**src/rtl/mult_accumulator.sv**
```systemverilog
// Accumulates delayed multiplier products into dot-product results, saturating on
// overflow, and queues finished results in a 2-entry first-word-fall-through FIFO.
module mult_accumulator #(
    parameter int LATENCY = 5,
    parameter int ACC_W   = 40,
    parameter int CNT_W   = 8
) (
    input  logic             clk,
    input  logic             rst_n,
    input  logic             op_valid,
    input  logic             op_last,
    input  logic [31:0]      P,
    output logic [ACC_W-1:0] res_data,
    output logic [CNT_W-1:0] res_count,
    output logic             res_sat,
    output logic             res_valid,
    input  logic             res_ready,
    output logic             drop_err,
    output logic             busy
);

    typedef enum logic [0:0] {
        ST_IDLE = 1'b0,
        ST_RUN  = 1'b1
    } state_t;

    // Delay line tracking which product cycles carry a valid pair
    logic [LATENCY-1:0] vld_q, vld_d;
    logic [LATENCY-1:0] lst_q, lst_d;
    logic               dly_vld_s;
    logic               dly_lst_s;

    // Accumulator state
    state_t             state_q, state_d;
    logic [ACC_W-1:0]   acc_q, acc_d;
    logic [CNT_W-1:0]   cnt_q, cnt_d;
    logic               sat_q, sat_d;

    // Arithmetic helpers
    logic [ACC_W-1:0]   acc_base_s;
    logic [CNT_W-1:0]   cnt_base_s;
    logic               sat_base_s;
    logic [ACC_W:0]     sum_ext_s;
    logic [ACC_W-1:0]   sum_sat_s;
    logic [CNT_W-1:0]   cnt_inc_s;
    logic               sat_inc_s;
    logic               push_s;

    // FIFO storage: entry 0 is always the head
    logic [ACC_W-1:0]   e0_data_q, e0_data_d, e1_data_q, e1_data_d;
    logic [CNT_W-1:0]   e0_cnt_q, e0_cnt_d, e1_cnt_q, e1_cnt_d;
    logic               e0_sat_q, e0_sat_d, e1_sat_q, e1_sat_d;
    logic [1:0]         occ_q, occ_d;
    logic               valid_q, valid_d;
    logic               drop_q, drop_d;
    logic               busy_q, busy_d;
    logic               pop_s;
    logic               push_ok_s;
    logic               full_s;

    // Shift op_valid/op_last down the delay line; last is only meaningful with valid
    always_comb begin
        vld_d    = vld_q;
        lst_d    = lst_q;
        vld_d[0] = op_valid;
        lst_d[0] = op_valid & op_last;
        for (int i = 1; i < LATENCY; i++) begin
            vld_d[i] = vld_q[i-1];
            lst_d[i] = lst_q[i-1];
        end
    end

    assign dly_vld_s = vld_q[LATENCY-1];
    assign dly_lst_s = lst_q[LATENCY-1];

    // Select the running totals the incoming product is added to
    always_comb begin
        acc_base_s = {ACC_W{1'b0}};
        cnt_base_s = {CNT_W{1'b0}};
        sat_base_s = 1'b0;
        case (state_q)
            ST_IDLE: begin
                acc_base_s = {ACC_W{1'b0}};
                cnt_base_s = {CNT_W{1'b0}};
                sat_base_s = 1'b0;
            end
            ST_RUN: begin
                acc_base_s = acc_q;
                cnt_base_s = cnt_q;
                sat_base_s = sat_q;
            end
            default: begin
                acc_base_s = {ACC_W{1'b0}};
                cnt_base_s = {CNT_W{1'b0}};
                sat_base_s = 1'b0;
            end
        endcase
    end

    // Saturating add of the zero-extended product and saturating term count
    always_comb begin
        sum_ext_s = {1'b0, acc_base_s} + {{(ACC_W-31){1'b0}}, P};
        if (sum_ext_s[ACC_W]) begin
            sum_sat_s = {ACC_W{1'b1}};
        end else begin
            sum_sat_s = sum_ext_s[ACC_W-1:0];
        end
        if (cnt_base_s == {CNT_W{1'b1}}) begin
            cnt_inc_s = cnt_base_s;
        end else begin
            cnt_inc_s = cnt_base_s + CNT_W'(1);
        end
        sat_inc_s = sat_base_s | sum_ext_s[ACC_W];
    end

    // Accumulator FSM: a delayed last pushes the completed result and returns to IDLE
    always_comb begin
        state_d = state_q;
        acc_d   = acc_q;
        cnt_d   = cnt_q;
        sat_d   = sat_q;
        push_s  = 1'b0;
        if (dly_vld_s) begin
            if (dly_lst_s) begin
                push_s  = 1'b1;
                acc_d   = {ACC_W{1'b0}};
                cnt_d   = {CNT_W{1'b0}};
                sat_d   = 1'b0;
                state_d = ST_IDLE;
            end else begin
                acc_d   = sum_sat_s;
                cnt_d   = cnt_inc_s;
                sat_d   = sat_inc_s;
                state_d = ST_RUN;
            end
        end else begin
            state_d = state_q;
        end
    end

    assign pop_s     = valid_q & res_ready;
    assign full_s    = (occ_q == 2'd2);
    assign push_ok_s = push_s & (~full_s | pop_s);

    // FIFO update; a push into a full FIFO without a pop is dropped and flagged
    always_comb begin
        e0_data_d = e0_data_q;
        e0_cnt_d  = e0_cnt_q;
        e0_sat_d  = e0_sat_q;
        e1_data_d = e1_data_q;
        e1_cnt_d  = e1_cnt_q;
        e1_sat_d  = e1_sat_q;
        occ_d     = occ_q;
        drop_d    = drop_q | (push_s & full_s & ~pop_s);
        case (occ_q)
            2'd0: begin
                if (push_ok_s) begin
                    e0_data_d = sum_sat_s;
                    e0_cnt_d  = cnt_inc_s;
                    e0_sat_d  = sat_inc_s;
                    occ_d     = 2'd1;
                end else begin
                    occ_d = 2'd0;
                end
            end
            2'd1: begin
                if (push_ok_s && pop_s) begin
                    e0_data_d = sum_sat_s;
                    e0_cnt_d  = cnt_inc_s;
                    e0_sat_d  = sat_inc_s;
                end else if (push_ok_s) begin
                    e1_data_d = sum_sat_s;
                    e1_cnt_d  = cnt_inc_s;
                    e1_sat_d  = sat_inc_s;
                    occ_d     = 2'd2;
                end else if (pop_s) begin
                    occ_d = 2'd0;
                end else begin
                    occ_d = 2'd1;
                end
            end
            2'd2: begin
                if (pop_s) begin
                    e0_data_d = e1_data_q;
                    e0_cnt_d  = e1_cnt_q;
                    e0_sat_d  = e1_sat_q;
                    if (push_ok_s) begin
                        e1_data_d = sum_sat_s;
                        e1_cnt_d  = cnt_inc_s;
                        e1_sat_d  = sat_inc_s;
                    end else begin
                        occ_d = 2'd1;
                    end
                end else begin
                    occ_d = 2'd2;
                end
            end
            default: begin
                occ_d = 2'd0;
            end
        endcase
        valid_d = (occ_d != 2'd0);
        busy_d  = (|vld_d) | (state_d == ST_RUN);
    end

    // All state registers share the asynchronous reset
    always_ff @(posedge clk or negedge rst_n) begin
        if (!rst_n) begin
            vld_q     <= {LATENCY{1'b0}};
            lst_q     <= {LATENCY{1'b0}};
            state_q   <= ST_IDLE;
            acc_q     <= {ACC_W{1'b0}};
            cnt_q     <= {CNT_W{1'b0}};
            sat_q     <= 1'b0;
            e0_data_q <= {ACC_W{1'b0}};
            e0_cnt_q  <= {CNT_W{1'b0}};
            e0_sat_q  <= 1'b0;
            e1_data_q <= {ACC_W{1'b0}};
            e1_cnt_q  <= {CNT_W{1'b0}};
            e1_sat_q  <= 1'b0;
            occ_q     <= 2'd0;
            valid_q   <= 1'b0;
            drop_q    <= 1'b0;
            busy_q    <= 1'b0;
        end else begin
            vld_q     <= vld_d;
            lst_q     <= lst_d;
            state_q   <= state_d;
            acc_q     <= acc_d;
            cnt_q     <= cnt_d;
            sat_q     <= sat_d;
            e0_data_q <= e0_data_d;
            e0_cnt_q  <= e0_cnt_d;
            e0_sat_q  <= e0_sat_d;
            e1_data_q <= e1_data_d;
            e1_cnt_q  <= e1_cnt_d;
            e1_sat_q  <= e1_sat_d;
            occ_q     <= occ_d;
            valid_q   <= valid_d;
            drop_q    <= drop_d;
            busy_q    <= busy_d;
        end
    end

    assign res_data  = e0_data_q;
    assign res_count = e0_cnt_q;
    assign res_sat   = e0_sat_q;
    assign res_valid = valid_q;
    assign drop_err  = drop_q;
    assign busy      = busy_q;

endmodule

```
**config.mk**
```make
export PLATFORM = asap7
export DESIGN_NAME = mult_accumulator
export DESIGN_NICKNAME = d
export VERILOG_FILES = /design/src/rtl/mult_accumulator.sv
export SDC_FILE = /design/constraint.sdc
export NUM_CORES = 1
export LEC_CHECK = 0
export BUFFER_PORTS_ARGS = -buffer_cell BUFx2_ASAP7_75t_R
export CAP_MARGIN = 5
export CELL_PAD_IN_SITES_DETAIL_PLACEMENT = 1
export CELL_PAD_IN_SITES_GLOBAL_PLACEMENT = 2
export CORE_MARGIN = 2
export CORE_UTILIZATION = 45
export CORNER = BC
export CTS_BUF_LIST = BUFx4_ASAP7_75t_R BUFx8_ASAP7_75t_R BUFx16f_ASAP7_75t_R
export CTS_CLUSTER_DIAMETER = 10
export DETAILED_ROUTE_END_ITERATION = 16
export PLACE_DENSITY = 0.87
export SLEW_MARGIN = 10
export SYNTH_ARGS = -nofsm -noshare
export SYNTH_HDL_FRONTEND = slang
export SYNTH_SLANG_ARGS = --single-unit
```
**constraint.sdc**
```tcl
# times in ps, capacitances in fF
create_clock -name clk -period 790 [get_ports clk]
set_clock_uncertainty 20 [all_clocks]
set_input_delay 158 -clock clk [delete_from_list [all_inputs] [get_ports clk]]
set_output_delay 158 -clock clk [all_outputs]
set_load 2 [all_outputs]
```
== Word-level counts from Yosys, hierarchy flattened ==
Cells that the tools add are included.

* Output and inout bits: 52
* Word-level logic and storage cells: 88
* Input port bits: 37
* Bits in registers: 163

* Mux-type cells: 43
* Bitwise logic cells: 12
* Add/subtract/negate cells: 2
* Equal/unequal tests: 7
* Reduce and logical (&&, ||, !) cells: 8

{| class="wikitable"
|+ Operators with widths
! cell !! number
|-
| $mux 40 || 8
|-
| $pmux 40 s2 || 2
|-
| $pmux 40 s3 || 1
|-
| $mux 8 || 8
|-
| $add 40x32->41 || 1
|-
| $pmux 8 s2 || 2
|-
| $pmux 8 s3 || 1
|-
| $mux 1 || 13
|-
| $add 8x1->8 const B || 1
|-
| $eq 8x8->1 const B || 1
|-
| $mux 2 || 4
|-
| $ne 2x2->1 const B || 4
|-
| $pmux 2 s3 || 1
|-
| $and 1x1->1 || 5
|-
| $reduce_or 5->1 || 1
|-
| $or 1x1->1 || 4
|-
| $pmux 1 s2 || 2
|-
| $reduce_and 4->1 || 1
|-
| $reduce_bool 2->1 || 2
|-
| $not 1->1 || 3
|-
| $pmux 1 s3 || 1
|-
| $reduce_and 3->1 || 1
|-
| $reduce_bool 3->1 || 1
|-
| $eq 2x1->1 const B || 1
|-
| 3 further kinds || 3
|}

== Depth between registers and ports, before layout ==
* Depth in word-level cells: 8
* Gate-level depth with buffers: 19
* Mapped depth without buffers: 12

== Worst setup path after synthesis ==
No wires, ideal clock.

* Path kind: reg-to-reg
* From: reg state_q
* To: reg e0_sat_q (netlist: res_sat)
* Data arrival time: 464.7 ps
* Required time: 764.8 ps
* Buffers on the path: 8
* Setup time: 5.2 ps
* Setup slack: 300.1 ps
* Cell stages (with the launch flop): 20
* Clock period less this slack: 489.9 ps
* Cells stage by stage: DFFASRHQNx1 BUFx6f BUFx6f BUFx2 BUFx3 BUFx2 BUFx2 BUFx2 NOR2x1 FAx1 OR4x1 AND3x1 AO21x1 AOI211x1 OR3x2 AND2x4 BUFx6f AO21x1 OA211x2 AO21x2

* Cells in the longest elaborated chain, start to end: 6
* Elaborated cells on any way between the ends: 8
* Classes of those cells: add/sub (1); mux (5); bitwise (2)

{| class="wikitable"
|+ Ends and longest elaborated chain
! what !! line !! source
|-
| from (decl) || 34 || <nowiki>state_t state_q, state_d;</nowiki>
|-
| from (signal assigned) || 228 || <nowiki>state_q <= state_d;</nowiki>
|-
| $not 1->1 || 81 || <nowiki>case (state_q)</nowiki>
|-
| $pmux 40 s2 || 81 ||
|-
| $add 40x32->41 || 102 || <nowiki>sum_ext_s = {1'b0, acc_base_s} + {{(ACC_W-31){1'b0}}, P};</nowiki>
|-
| $or 1x1->1 * || 113 || <nowiki>sat_inc_s = sat_base_s | sum_ext_s[ACC_W];</nowiki>
|-
| $mux 1, on equally long branches || 167, 157 ||
|-
| $pmux 1 s3 * || 155 || <nowiki>case (occ_q)</nowiki>
|-
| to (signal assigned) || 234 || <nowiki>e0_sat_q <= e0_sat_d;</nowiki>
|-
| to (decl) || 52 || <nowiki>logic e0_sat_q, e0_sat_d, e1_sat_q, e1_sat_d;</nowiki>
|}

Every way passes the cells marked *; elsewhere a longest branch is shown, timed or not. The select of a mux whose other input is x is not followed.
A chain may end at the register's enable or synchronous reset.

== Worst setup path after layout ==
* From: reg state_q
* To: reg e0_data_q[0] (netlist: res_data[0])

* Cells in the longest elaborated chain, start to end: 6
* Elaborated cells on any way between the ends: 7
* Classes of those cells: add/sub (1); mux (5); bitwise (1)

{| class="wikitable"
|+ Ends and longest elaborated chain
! what !! line !! source
|-
| $not 1->1 || 81 ||
|-
| $pmux 40 s2 * || 81 ||
|-
| $add 40x32->41 * || 102 ||
|-
| $mux 40 * || 103 || <nowiki>if (sum_ext_s[ACC_W]) begin</nowiki>
|-
| $mux 40, on equally long branches || 167, 157 ||
|-
| $pmux 40 s3 * || 155 ||
|-
| to (signal assigned) || 215 || <nowiki>e0_data_q <= {ACC_W{1'b0}};</nowiki>
|-
| to (signal assigned) || 232 || <nowiki>e0_data_q <= e0_data_d;</nowiki>
|-
| to (decl) || 50 || <nowiki>logic [ACC_W-1:0] e0_data_q, e0_data_d, e1_data_q, e1_data_d;</nowiki>
|}

Marked as above.

==> results by group <==
Run status
  – Outcome: completed

Clock network
  – Clk buf depth: 2
  – # resized after CTS: 0
  – Setup bufs post-CTS: 0
  – Post-CTS Hold Buffers: 0
  – CTS tree: built
  – # clock sinks: 163
  – Clock-pin slew on the worst setup and hold paths: 12 ps
  – Inserted Clock Buffers: 17
  – Number of H-tree levels: 4
  – Root buf cell: BUFx4
  – Clock latency on the worst-skew pair: 86 ps

Power
  – Power per Cell Area: 9640 mW/mm^2
  – Leakage: 104 nW
  – Maximum VDD drop: 2.88 mV

GRT
  – Largest net degree at the start of global routing: 90
  – First-pass GRT wire length: 6.75 mm
  – Vias in the first global route: 11700
  – Total track usage: 0.0941
  – Gr ovfl total: 0

Place
  – Post-DP HPWL: 3.33 mm
  – GPL Wtd Cong: 0.595
  – Placed inst area: 187 sq um
  – Port Buf Inserts: 88

Layout
  – Nets: 1542
  – P&R area growth vs syn: 10.4%
  – Final instance area: 194 sq um
  – Fraction of layout cells with a size suffix above 1: 0.300
  – Antenna Cells: 0

Critical path
  – FF-to-FF Start: state_q
  – Worst Setup End Kind: flop
  – CP Data Arrival Time: 626 ps
  – WS Path Type: reg -> reg
  – Startpoint Class: flop
  – Worst Reg2Reg Path Length in Cells: 14
  – Crit-path max FO: 81
  – End of the critical path: res_data[0]
  – Critical path startpoint: state_q
  – Setup slack, reg-to-reg: 213 ps
  – Reg-to-reg critical path endpoint: res_data[0]
  – Worst EP required: 840 ps

Job
  – Maximum capacitance violations: 0

STA
  – Max Freq: 1730 MHz
  – Final period utilization: 0.730
  – Min Clock Period, post-route: 577 ps
  – Final Hold Vio Count: 0
  – Fin. max-slew vios: 0
  – # setup viols final: 0
  – Sum Neg Setup Slack: 0 ps
  – Worst slew pin tran: 233 ps
  – RSZ-0062 raised after global routing: false
  – Worst slew margin: 0.271

Floorplanning
  – I/O Pins: 89
  – Core Area: 382 sq um
  – Die Ht: 23.8 um
  – Rows: 72
  – Die footprint: 564 sq um
  – Initial Utilization: 0.460
  – Die X-Extent: 23.8 um

Synth
  – Cells after synthesis: 1314
  – Post-synthesis sequential area ratio: 0.352
  – Leading area contributor after synthesis: DFFASRHQNx1
  – Area contributors post-synth: DFFASRHQNx1, NAND2x1, OA21x2, AO22x1, AO21x1
  – Post-synth ARST share: 1.00
  – Yosys top cell area share: 0.352
  – Main synth FF type: DFFASRHQNx1
  – Synthesized area: 176 sq um
  – Yosys reg bits: 163
  – Post-synth top cells: DFFASRHQNx1, NAND2x1, INVx1, OA21x2, AO21x1
  – Avg Inst Size Synth: 0.134 sq um
  – Number of synthesis warnings: 1
  – Count leader, synth: DFFASRHQNx1
  – Netlist cell types: 46

Drt
  – Vias: 13100
  – DR WL M3: 2.08 mm
  – Routed WL: 4.46 mm
  – WL M2: 1.93 mm
  – Routed Antenna Nets: 0
  – DRC Markers: 0
  – Drt pass-1 iters: 4
  – Drt first-iter violations: 275
  – WL per Instance: 2.69 um
  – Vias per inst: 7.92
  – M4 wire len: 363 um

Hold path
  – Worst hold path cell count: 1
  – Min-Delay Path Class: reg -> reg
  – Hold Startpoint: lst_q[3]
worst max-delay path, cell delays in order, from the launching register on:
cell         delay (ps)
DFFASRHQNx1          39
BUFx3                46
BUFx6f               39
NOR2x1               40
AND2x2               28
FAx1                 29
OR4x1                19
AND3x1               26
AO21x1               27
AOI211x1             21
OR3x2                43
NAND2x2              45
OAI21x1              21
OA211x2              27
AO21x1               17
sequential cells by signal, summed over array words and instances (netlist names):
register,count
vld_q,5
cnt_q,8
res_count,8
occ_q,2
e1_data_q,40
sat_q,1
lst_q,5
e1_sat_q,1
acc_q,40
res_data,40
e1_cnt_q,8
busy,1
res_valid,1
drop_err,1
res_sat,1
state_q,1
metal layers:
layer  vias up  GRT usage
M7           -          0
M6           0          0
M5           2     0.0186
M4          75     0.0203
M3         630      0.179
M2        7680      0.242
M1        4758          -
power breakdown:
part / total [mW] / internal (mW) / leakage, nW / switching, mW
clock network: 0.362 / 0.216 / 6.24 / 0.145
registers: 0.594 / 0.471 / 19.1 / 0.122
logic: 0.914 / 0.453 / 78.4 / 0.461
final cells by class:
type                            instances  area [sq um]
Inverter                              144          6.30
Clock inverter                         12          1.20
Multi-Input combinational cell        918           100
Clock buffer                           19          5.51
Tie cell                              163          7.13
Sequential cell                       163          61.8
Fill cell                            2630           188
Timing Repair Buffer                   97          7.33
Tap cell                              144          4.20
kinds of logic after synthesis:
kind of cell / count (synthesis) / share of synthesized area
XOR/XNOR: 67 / 0.0612
adder cells (fa/ha/maj): 6 / 0.00490
AND/OR/NAND/NOR: 395 / 0.202
flip-flops: 163 / 0.352
other: 1 / 0.000249
AO/OA/AOI/OAI: 450 / 0.304
buffers and inverters: 232 / 0.0762
worst min path at each step:
stage	endpoint	slack, ps
finish	lst_q[4]	8
global route	vld_q[3]	10
CTS	lst_q[4]	9
detailed placement	lst_q[2]	11
global placement	lst_q[1]	11
floorplan	lst_q[1]	11
cell usage in the layout (no fill, tap or decap), drive strengths merged, types with 2 or more instances in the layout:
cell type / count
DFFASRHQN: 163
AOI211: 4
AO221: 21
NOR3: 4
OR4: 13
NOR2: 47
OA21: 86
OR3: 47
AOI221: 8
OR5: 2
INV: 155
OR2: 39
NAND2: 150
BUF: 116
AO211: 8
MAJ: 5
AOI22: 11
AO33: 2
OAI21: 45
AOI21: 41
TIEHI: 163
XNOR2: 43
AND2: 50
AO32: 7
OA211: 60
AND3: 40
OAI22: 10
AO22: 59
AO21: 82
AO31: 3
XOR2: 24
per-stage QoR:
stage	util	power (mW)	instances	worst slack, ps	hold WS [ps]
floorplan	-	1.35	1476	300	10.8
global placement	0.490	1.50	1629	282	11.2
detailed placement	0.490	1.51	1629	281	11.3
CTS	0.507	1.87	1660	271	8.73
global route	0.507	1.94	1660	207	9.60
finish	0.507	1.87	1660	213	8.35
Power figures use the tool's default switching activity.
